$ cat src/rtl/instr_encoder_pkg.sv
// Shared opcode constants, instruction format enum and the encoded-entry payload.
package instr_encoder_pkg;

    localparam int unsigned XLEN  = 32;
    localparam int unsigned OPC_W = 7;
    localparam int unsigned REG_W = 5;
    localparam int unsigned F3_W  = 3;
    localparam int unsigned F7_W  = 7;

    localparam logic [OPC_W-1:0] OP_ALU    = 7'b0110011;
    localparam logic [OPC_W-1:0] OP_ALUI   = 7'b0010011;
    localparam logic [OPC_W-1:0] OP_LOAD   = 7'b0000011;
    localparam logic [OPC_W-1:0] OP_STORE  = 7'b0100011;
    localparam logic [OPC_W-1:0] OP_BRANCH = 7'b1100011;
    localparam logic [OPC_W-1:0] OP_JAL    = 7'b1101111;
    localparam logic [OPC_W-1:0] OP_JALR   = 7'b1100111;
    localparam logic [OPC_W-1:0] OP_LUI    = 7'b0110111;
    localparam logic [OPC_W-1:0] OP_AUIPC  = 7'b0010111;

    typedef enum logic [2:0] {
        NULL,
        FORMAT_R,
        FORMAT_I,
        FORMAT_S,
        FORMAT_B,
        FORMAT_U,
        FORMAT_J
    } format_t;

    typedef struct packed {
        logic [XLEN-1:0] ir;
        logic            err;
    } enc_entry_t;

    // Instruction format selected by the opcode; NULL marks an illegal opcode.
    function automatic format_t opcode_format(input logic [OPC_W-1:0] opcode);
        format_t fmt;
        case (opcode)
            OP_ALU:                     fmt = FORMAT_R;
            OP_ALUI, OP_LOAD, OP_JALR:  fmt = FORMAT_I;
            OP_STORE:                   fmt = FORMAT_S;
            OP_BRANCH:                  fmt = FORMAT_B;
            OP_JAL:                     fmt = FORMAT_J;
            OP_LUI, OP_AUIPC:           fmt = FORMAT_U;
            default:                    fmt = NULL;
        endcase
        return fmt;
    endfunction

    // True when v is a sign extension of its low (msb+1) bits.
    function automatic logic sext_fits(input logic [XLEN-1:0] v, input int unsigned msb);
        logic [XLEN-1:0] sh;
        sh = XLEN'($signed(v) >>> msb);
        return (sh == '0) || (sh == '1);
    endfunction

endpackage

$ cat src/rtl/instr_pack.sv
// Combinational RV32I field packer with immediate range/alignment checking.
// Ports: opcode/rd/rs1/rs2/f3/f7/imm fields in; ir_c encoded word (0 on error), err_c unencodable flag.
module instr_pack
    import instr_encoder_pkg::*;
(
    input  logic [OPC_W-1:0] opcode,
    input  logic [REG_W-1:0] rd,
    input  logic [REG_W-1:0] rs1,
    input  logic [REG_W-1:0] rs2,
    input  logic [F3_W-1:0]  f3,
    input  logic [F7_W-1:0]  f7,
    input  logic [XLEN-1:0]  imm,
    output logic [XLEN-1:0]  ir_c,
    output logic             err_c
);

    format_t         fmt;
    logic [XLEN-1:0] word;
    logic            legal;

    // Select format, build the word and decide legality.
    always_comb begin
        fmt   = opcode_format(opcode);
        word  = '0;
        legal = 1'b0;
        case (fmt)
            FORMAT_R: begin
                word  = {f7, rs2, rs1, f3, rd, opcode};
                legal = 1'b1;
            end
            FORMAT_I: begin
                // Immediate shifts carry f7 above a 5-bit shamt.
                if ((opcode == OP_ALUI) && ((f3 == 3'b001) || (f3 == 3'b101))) begin
                    word  = {f7, imm[4:0], rs1, f3, rd, opcode};
                    legal = (imm[XLEN-1:5] == '0);
                end else begin
                    word  = {imm[11:0], rs1, f3, rd, opcode};
                    legal = sext_fits(imm, 11);
                end
            end
            FORMAT_S: begin
                word  = {imm[11:5], rs2, rs1, f3, imm[4:0], opcode};
                legal = sext_fits(imm, 11);
            end
            FORMAT_B: begin
                word  = {imm[12], imm[10:5], rs2, rs1, f3, imm[4:1], imm[11], opcode};
                legal = sext_fits(imm, 12) && !imm[0];
            end
            FORMAT_U: begin
                word  = {imm[31:12], rd, opcode};
                legal = (imm[11:0] == '0);
            end
            FORMAT_J: begin
                word  = {imm[20], imm[10:1], imm[11], imm[19:12], rd, opcode};
                legal = sext_fits(imm, 20) && !imm[0];
            end
            default: begin
                word  = '0;
                legal = 1'b0;
            end
        endcase
        err_c = !legal;
        ir_c  = legal ? word : '0;
    end

endmodule

$ cat src/rtl/instr_encoder.sv
// RV32I instruction encoder: packs an accepted field bundle into a 2-entry output FIFO.
// Ports: clk, rst_n; in_valid/in_ready + instruction fields; out_valid/out_ready,
//        ir (encoded word), err (entry unencodable), enc_count (delivered words).
module instr_encoder
    import instr_encoder_pkg::*;
(
    input  logic             clk,
    input  logic             rst_n,
    input  logic             in_valid,
    output logic             in_ready,
    input  logic [OPC_W-1:0] opcode,
    input  logic [REG_W-1:0] rd,
    input  logic [REG_W-1:0] rs1,
    input  logic [REG_W-1:0] rs2,
    input  logic [F3_W-1:0]  f3,
    input  logic [F7_W-1:0]  f7,
    input  logic [XLEN-1:0]  imm,
    output logic             out_valid,
    input  logic             out_ready,
    output logic [XLEN-1:0]  ir,
    output logic             err,
    output logic [XLEN-1:0]  enc_count
);

    localparam int unsigned CNT_W = 2;

    enc_entry_t      new_entry;
    enc_entry_t      slot0_q, slot0_d;
    enc_entry_t      slot1_q, slot1_d;
    logic [CNT_W-1:0] count_q, count_d;
    logic            in_ready_d, out_valid_d;
    logic [XLEN-1:0] enc_count_d;
    logic            push, pop;

    instr_pack u_pack (
        .opcode (opcode),
        .rd     (rd),
        .rs1    (rs1),
        .rs2    (rs2),
        .f3     (f3),
        .f7     (f7),
        .imm    (imm),
        .ir_c   (new_entry.ir),
        .err_c  (new_entry.err)
    );

    assign push = in_valid && in_ready;
    assign pop  = out_valid && out_ready;

    // slot0 is always the head so ir/err come straight from a register.
    always_comb begin
        slot0_d     = slot0_q;
        slot1_d     = slot1_q;
        count_d     = count_q;
        enc_count_d = enc_count;
        case ({push, pop})
            2'b10: begin
                if (count_q == '0) slot0_d = new_entry;
                else               slot1_d = new_entry;
                count_d = CNT_W'(count_q + CNT_W'(1));
            end
            2'b01: begin
                slot0_d = slot1_q;
                count_d = CNT_W'(count_q - CNT_W'(1));
            end
            2'b11: begin
                // Only reachable at occupancy 1: head replaced, occupancy kept.
                slot0_d = new_entry;
            end
            default: ;
        endcase
        if (pop) enc_count_d = XLEN'(enc_count + XLEN'(1));
        in_ready_d  = (count_d < CNT_W'(2));
        out_valid_d = (count_d != '0);
    end

    // State and registered outputs.
    always_ff @(posedge clk or negedge rst_n) begin
        if (!rst_n) begin
            slot0_q   <= '0;
            slot1_q   <= '0;
            count_q   <= '0;
            in_ready  <= 1'b0;
            out_valid <= 1'b0;
            enc_count <= '0;
        end else begin
            slot0_q   <= slot0_d;
            slot1_q   <= slot1_d;
            count_q   <= count_d;
            in_ready  <= in_ready_d;
            out_valid <= out_valid_d;
            enc_count <= enc_count_d;
        end
    end

    assign ir  = slot0_q.ir;
    assign err = slot0_q.err;

endmodule

$ cat config.mk
export PLATFORM = ihp-sg13g2
export DESIGN_NAME = instr_encoder
export DESIGN_NICKNAME = d
export VERILOG_FILES = /design/src/rtl/instr_encoder_pkg.sv /design/src/rtl/instr_pack.sv /design/src/rtl/instr_encoder.sv
export SDC_FILE = /design/constraint.sdc
export NUM_CORES = 1
export LEC_CHECK = 0
export BUFFER_PORTS_ARGS = -buffer_cell sg13g2_buf_2
export CAP_MARGIN = 25
export CORE_ASPECT_RATIO = 2
export CORE_MARGIN = 20
export CORE_UTILIZATION = 49
export CTS_CLUSTER_DIAMETER = 40
export DETAILED_ROUTE_END_ITERATION = 7
export PLACE_DENSITY = 0.85
export SYNTH_ARGS = -nofsm -noshare
export SYNTH_HDL_FRONTEND = slang
export SYNTH_SLANG_ARGS = --single-unit
$ cat constraint.sdc
create_clock -name clk -period 1.75 [get_ports clk]
set_input_delay 0.175 -clock clk [delete_from_list [all_inputs] [get_ports clk]]
set_output_delay 0.175 -clock clk [all_outputs]
set_load 0.02 [all_outputs]
* After elaboration in Yosys (flattened, before gate mapping) *
Cells that the tools add are included.

cells by class
  $lt $le $gt $ge = 1
  shift operators = 0
  equal/unequal tests = 24
  divide/modulo/power cells = 0
  bitwise operators = 1
  add/subtract/negate cells = 3
  reductions and logical operators = 23
  mux-type cells = 9
  multiply operators = 0

operator list
  operator               count
  $pmux 32 s6            1
  $pmux 33 s3            1
  $eq 32x32->1 const B   3
  $logic_not 32->1       3
  $mux 32                2
  $mux 33                1
  $add 32x1->32 const B  1
  $logic_not 27->1       1
  $eq 7x6->1 const B     3
  $eq 7x7->1 const B     3
  $pmux 3 s6             1
  $eq 7x5->1 const B     2
  $eq 3x3->1 const B     4
  $logic_not 12->1       1
  $eq 7x2->1 const B     1
  $eq 3x1->1 const B     2
  $eq 3x2->1 const B     2
  $pmux 1 s6             1
  $logic_and 1x1->1      5
  $eq 2x2->1 const B     2
  $logic_or 1x1->1       4
  $pmux 2 s2             1
  $reduce_and 2->1       2
  $reduce_bool 3->1      1
  12 further kinds       13

word-level totals
  memories kept = 0
  logic and storage cells = 69
  latch bits = 0
  output and inout bits = 67
  bits in read-only memories = 0
  memory bits (writable) = 0
  register bits = 102

* Logic depth before layout (Yosys ltp) *
Gate-level depths: netlist of run 1.

  word-level depth = 8
  gate-level depth with buffers = 10
  gate-level depth less buffers = 7

* Cells and area by module *
From an unflattened synthesis of run 1, not the netlist that was laid out.

second synthesis, totals
  cell total of the unflattened synthesis = 558
  area total of the unflattened synthesis = 9854.9 µm²

by module, submodules not included
  module         area each (µm²)  instances  cells an instance
  instr_encoder  8117.6           1          395
  instr_pack     1737.3           1          163

* Worst setup path after synthesis of run 1 *
Ideal clock, no wire load.

  kind = reg2reg
  from = reg enc_count[1]
  to = reg enc_count[31]
  setup time = 0.124 ns
  path slack = 0.004 ns
  data required time = 1.626 ns
  cell stages (with the launch flop) = 10
  clock period less this slack = 1.746 ns
  arrival = 1.621 ns
  cell sequence = dfrbpq_1 > nand4_1 > or4_1 > nor4_2 > and3_1 > buf_2 > and4_1 > buf_8 > nand4_1 > xnor2_1

on the way
  cells in the longest elaborated chain, start to end = 1

RTL lines
  element                   line                 source
  start: declaration        instr_encoder.sv:22  output logic [XLEN-1:0] enc_count
  start signal: assignment  instr_encoder.sv:92  enc_count <= enc_count_d;
  $add 32x1->32             instr_encoder.sv:72  if (pop) enc_count_d = XLEN'(enc_count + XLEN'(1));

Every way passes these cells.
A chain may end at the register's enable or synchronous reset.

* Worst setup path after layout of run 1 *
  from = reg enc_count[1]
  to = reg enc_count[30]

The elaborated chain is that of the path after synthesis.

==> results of run 1 <==
## cell families after synthesis
logic type	count (synthesis)	synth area share [%]
simple gates	184	18.4
mux	10	2.00
flops	100	54.0
buf+inv	66	5.02
xor+xnor	36	5.76
compound gates	127	14.8
## Yosys cell counts
master,number
or3_1,2
xnor2_1,23
and4_1,3
nand4_1,14
nor4_1,10
buf_1,33
or4_1,3
nand2b_1,11
mux2_1,10
nor3_2,1
a22oi_1,46
a221oi_1,8
or2_1,18
nand3b_1,4
buf_2,5
dfrbpq_1,100
xor2_1,13
nor2_1,12
o21ai_1,41
a21o_1,19
inv_1,27
nor3_1,24
a21oi_1,13
nand2_1,58
and3_1,4
nand3_1,7
buf_8,1
nor2b_1,2
nor4_2,1
and2_1,10
## layout make-up
cell class / count / share of cell area (%)
inverter: 27 / 1.30
clock buffer: 17 / 6.62
clock inverter: 12 / 0.577
sequential: 100 / 43.3
timing repair buffer: 204 / 15.3
multi-input combinational: 357 / 32.9
## worst register-to-register path, stage delays in order, from the launching register on
cell and delay, ns:
dfrbpq_1 0.22, nand4_1 0.16, or4_1 0.25, nor4_2 0.18, and3_2 0.18, and4_2 0.23, and3_1 0.15, xor2_1 0.13
## power breakdown
group | switching, mW | internal [mW] | total [mW]
clock | 0.659 | 1.39 | 2.05
combinational | 0.604 | 0.363 | 0.966
sequential | 0.112 | 3.41 | 3.52
total | 1.37 | 5.16 | 6.53
## through the flow
stage               setup slack (ns)  hold slack (ns)  cell area [um^2]
floorplan                    0.00420            0.262              9080
global placement              0.0874            0.269             10500
detailed placement            0.0241            0.271             10500
CTS                          0.00810            0.120             11300
global route                 0.00734            0.140             11300
finish                         0.111            0.145             11300
## path summary, 6_finish.rpt
check,startpoint,endpoint,slack [ns],depth (start not counted)
max,enc_count[1],enc_count[30],0.11,7
min,out_ready,enc_count[0],0.15,3
max reg2reg,enc_count[1],enc_count[30],0.11,7
min reg2reg,enc_count[31],enc_count[31],0.28,1
max in group asynchronous,rst_n,ir[14],1.09,4
min in group asynchronous,rst_n,enc_count[7],0.23,2
## timing repair
action,CTS,global route
setup endpoints to repair,0,5
setup buffers,0,5
gates resized for setup,0,3
## state kept, by name, summed over array words and instances (netlist names)
register / cells
err: 1
in_ready: 1
ir: 31
out_valid: 1
count_q: 2
enc_count: 32
slot1_q: 32
## layer usage
metal	global-route usage, %	part of all wire, %	vias up
Metal5	0	0.024	-
Metal4	0.992	6.7	6
Metal3	13.2	42	220
Metal2	23.2	51	2162
Metal1	-	-	2304
==> metrics.txt, run 1 <==
status complete, but fails checks; failing checks fanout limit; flops & latches, synth 100; multi-input logic area ~0.0037 mm^2; CTS buffer count 17; drt drc 0; Worst Setup Start Kind register; Top delay family on crit path simple AND/OR/NAND/NOR gates; Port Buffers 134; Mean Syn Cell Area 17.4 um^2; die width 136 um; Detail Placement HPWL 17100 um; initial antenna violation count 0; sequential share of the synthesized area a little over half; Metal3 wire length 8730 um; CP max FO 6; grt total ovfl 0; final std cells w/o fill roughly 720; router iterations before antenna repair 4; Slew Limit Headroom a little under nine tenths; nets@finish 775; H-tree depth 4; Post-DRT Antenna Nets 0; worst-path cell chain nand4_1, or4_1, nor4_2, and3_2, and4_2, and3_1, xor2_1; max-fanout violation count 1; Fin Setup TNS 0 ns; Max Clk Rate 0.610 GHz; Critical path buffers and inverters 0; gpl congestion 0.647; Arrival @ worst endpoint 1.80 ns; vias in the first global route 4610; Slew Viols, Final 0; commonest non-fill, non-tap cell in the layout buf_2; cell taking the most area after synthesis dfrbpq_1; Syn Nets 591; dpl cells slightly below 700; Least-Margin Pin Slew between 0.3 and 0.4 ns; critical path type reg -> reg; top cells by area, synth dfrbpq_1, a22oi_1, nand2_1; 1st-iter DRT viols 341; core area 0.0181 mm^2; root buffer cell buf_8; Pwr Density 577 mW/mm^2; min cycle time layout 1.64 ns; TAP cells 0; post-synth top area share 54.0%; Metal2 WL 10700 um; Pwr Total between 6 and 7 mW; Initial Util 50.1%; Hold/Removal Path Class in -> reg; required time worst endpoint 1.91 ns; area of the die 0.0317 mm^2; hold buffer count at cts 0; Hold Vio Cnt, Final 0; DR WL/cell approximately 29 um; final-report setup violation count 0; Antenna diodes 0; Via-to-Cell Ratio around 6.5; Metal4 Routed Length 1400 um; Worst-Skew Late Latency roughly 0.30 ns; worst-case clock skew 0.00562 ns; LEAKAGE 503 nW; mapped cell area 0.00908 mm^2; Cell Rows 50; Area Overhead vs Synth 24.7%; cell at the slowest stage of the critical path or4_1; height of the die 233 um; VDD IR max 6.65 mV; Vias 4692; Clock Sinks 100; Boundary Pins 135; clock transition at the registers of the reported paths 0.03 ns; Filler cells around 900; commonest cells after routing, fill and taps aside buf_2, dfrbpq_1, buf_1; layout cell share with drive strength beyond 1 22.3%; Sequential Area 0.00490 mm^2; largest net degree at the start of global routing 17; clk buf depth 2; critical path capture point type register; crit share post-route a little over nine tenths; CTS tree done; first-pass GRT wire length roughly 32000 um; Core Util, Final 62.4%; post-synthesis cell count about 520; Syn. warnings 1; routed wire length 20900 um; CP peak stage delay 0.25 ns; Synth cell types 30; unrepaired setup endpoints after global routing false; Max-Cap Viols 0; gr usage total a little over 9%
(Power assumes the default switching activity.)
==> run 2, diff against run 1 <==
==> constraint.sdc (replaced) <==
create_clock -name clk -period 1.4 [get_ports clk]
set_input_delay 0.14 -clock clk [delete_from_list [all_inputs] [get_ports clk]]
set_output_delay 0.14 -clock clk [all_outputs]
set_load 0.02 [all_outputs]
==> run 2 against run 1 <==
The flow finishes with violations (fanout limit, setup timing); worst hold slack got worse by 0.070 ns; count of clock-buffer cells in the layout rose by 3; register-to-register slack got worse by 0.21 ns; sequential share of layout area fell by 2.8 points; critical path type unchanged.
==> metrics.txt, run 2 (synthesized netlist as in run 1, its figures left out) <==
final std cells w/o fill 804 (+12%); dpl cells 772 (+13%); Post-Layout Inst Area 0.0121 mm^2 (+6.9%); LEAKAGE 464 nW (-7.7%); root buffer cell buf_8; Worst-Skew Late Latency 0.29 ns (about the same); GRT Max-Usage Layer Metal2; required time worst endpoint 1.57 ns (-0.34 ns); Antenna diodes 0 (unchanged); GRT Metal2 Usage 25.9% (+2.7 points); Cell Rows 50 (unchanged); unrepaired setup endpoints after global routing true; Metal4 Use GR 0.360% (-0.63 points); TAP cells 0 (unchanged); DR WL/cell 27.1 um (-6.8%); router iterations before antenna repair 5 (+1); Max Clk Rate 0.668 GHz (+9.5%); Port Buffers 134 (unchanged); max-fanout violation count 1 (unchanged); Hold Vio Cnt, Final 0 (unchanged); Area Overhead vs Synth 33.2%; vias in the first global route 4887 (+6.0%); die width 136 um (unchanged); area of the die 0.0317 mm^2 (unchanged); largest net degree at the start of global routing 17 (unchanged); CTS tree done; Place WS -0.381 ns (-0.405 ns); Slew Limit Headroom 86.8% (+0.69 points); clock transition at the registers of the reported paths 0.03 ns (about the same); Boundary Pins 135 (unchanged); commonest non-fill, non-tap cell in the layout buf_2; grt total ovfl 0 (unchanged); Pwr Density 687 mW/mm^2 (+19%); routed wire length 21800 um (+4.5%); Initial Util 50.1% (unchanged); final-report setup violation count 6 (+6); Core Util, Final 66.7% (+4.3 points); Post-DRT Antenna Nets 0 (unchanged); Slew Viols, Final 0 (unchanged); initial antenna violation count 0 (unchanged); critical path capture point type register; 1st-iter DRT viols 422 (+24%); hold buffer count at cts 0 (unchanged); Vias 5024 (+7.1%); layout cell share with drive strength beyond 1 22.8% (+0.45 points); clk buf depth 2 (unchanged); Detail Placement HPWL 18100 um (+5.7%); commonest cells after routing, fill and taps aside buf_2, buf_1, dfrbpq_1; failing checks fanout limit, setup timing; Worst Setup Start Kind register; VDD IR max 4.45 mV (-33%); Arrival @ worst endpoint 1.67 ns (-0.13 ns); Least-Margin Pin Slew 0.331 ns (-0.0173 ns); min cycle time layout 1.50 ns (-0.143 ns); Clock Sinks 100 (unchanged); Filler cells 866 (-4.0%); worst setup margin -0.0962 ns (-0.207 ns); CP max FO 5 (-1); gpl congestion 0.608 (-6.0%); core area 0.0181 mm^2 (unchanged); Max-Cap Viols 0 (unchanged); Pwr Total 8.32 mW (+27%); Hold/Removal Path Class in -> async; CTS buffer count 17 (unchanged); crit share post-route 107% (+13 points); worst-case clock skew 0.00369 ns (-0.00193 ns); status complete, but fails checks; WHS 0.0750 ns (-0.0700 ns); GR Util Metal3 13.5% (+0.33 points); drt drc 0 (unchanged); Post-DP Area 0.0112 mm^2 (+7.1%); first-pass GRT wire length 34100 um (+7.3%); gr usage total 9.64% (+0.56 points); Fin Setup TNS -0.482 ns (-0.482 ns); height of the die 233 um (unchanged); nets@finish 859 (+11%); Via-to-Cell Ratio 6.25 (-4.5%); critical path type reg -> reg; H-tree depth 4 (unchanged)
-- run 2: cell count changes in the layout (fill, tap and decap cells not counted), moves of 2 or more --
| cell | delta |
|---|---|
| buf_1 | +72 |
| buf_2 | +9 |
| buf_4 | +3 |
| buf_8 | +3 |
| dfrbpq_1 | -2 |
| dfrbpq_2 | +2 |
| nor4_1 | -4 |
| nor4_2 | +4 |
-- run 2: repair_timing --
item / CTS / global route
setup buffers: 1 / 1
endpoints found under the setup margin: 61 / 24
pin swaps: 7 / 7
resized for setup: 5 / 5
-- run 2: final timing paths --
check                               from       endpoint  slack, ns  cells past startpoint
max                        enc_count[17]  enc_count[27]       -0.1                      9
max reg2reg                enc_count[17]  enc_count[27]       -0.1                      9
min reg2reg                          err            err       0.28                      2
min in group clk                  rs1[0]         ir[15]       0.15                      4
max in group asynchronous          rst_n         ir[12]       0.80                      3
min                                rst_n   enc_count[9]       0.08                      1
-- run 2: power breakdown --
group	total, mW	internal, mW	switching, mW
clock network	2.60	1.76	0.842
registers	4.36	4.26	0.0994
logic	1.35	0.533	0.819
-- run 2: critical path, cell delays in order, from the launching register on --
cell and delay (ns):
dfrbpq_1 0.18, and3_1 0.15, nand4_1 0.11, buf_4 0.11, nor4_2 0.21, and3_1 0.18, and4_2 0.21, buf_2 0.11
nand2_2 0.05, xnor2_1 0.09
-- run 2: layout make-up --
cell class / instances / area (um^2) / share of cell area (%)
Clock buffer: 20 / 771 / 6.37
Clock inverter: 12 / 65.3 / 0.540
Inverter: 27 / 147 / 1.21
Multi-Input combinational cell: 357 / 3780 / 31.3
Sequential cell: 100 / 4900 / 40.5
Timing Repair Buffer: 288 / 2430 / 20.1
-- run 2: metal layers --
layer | routed length [um] | up-vias
Metal5 | 1 | -
Metal4 | 1450 | 2
Metal3 | 8800 | 243
Metal2 | 11500 | 2295
Metal1 | - | 2484
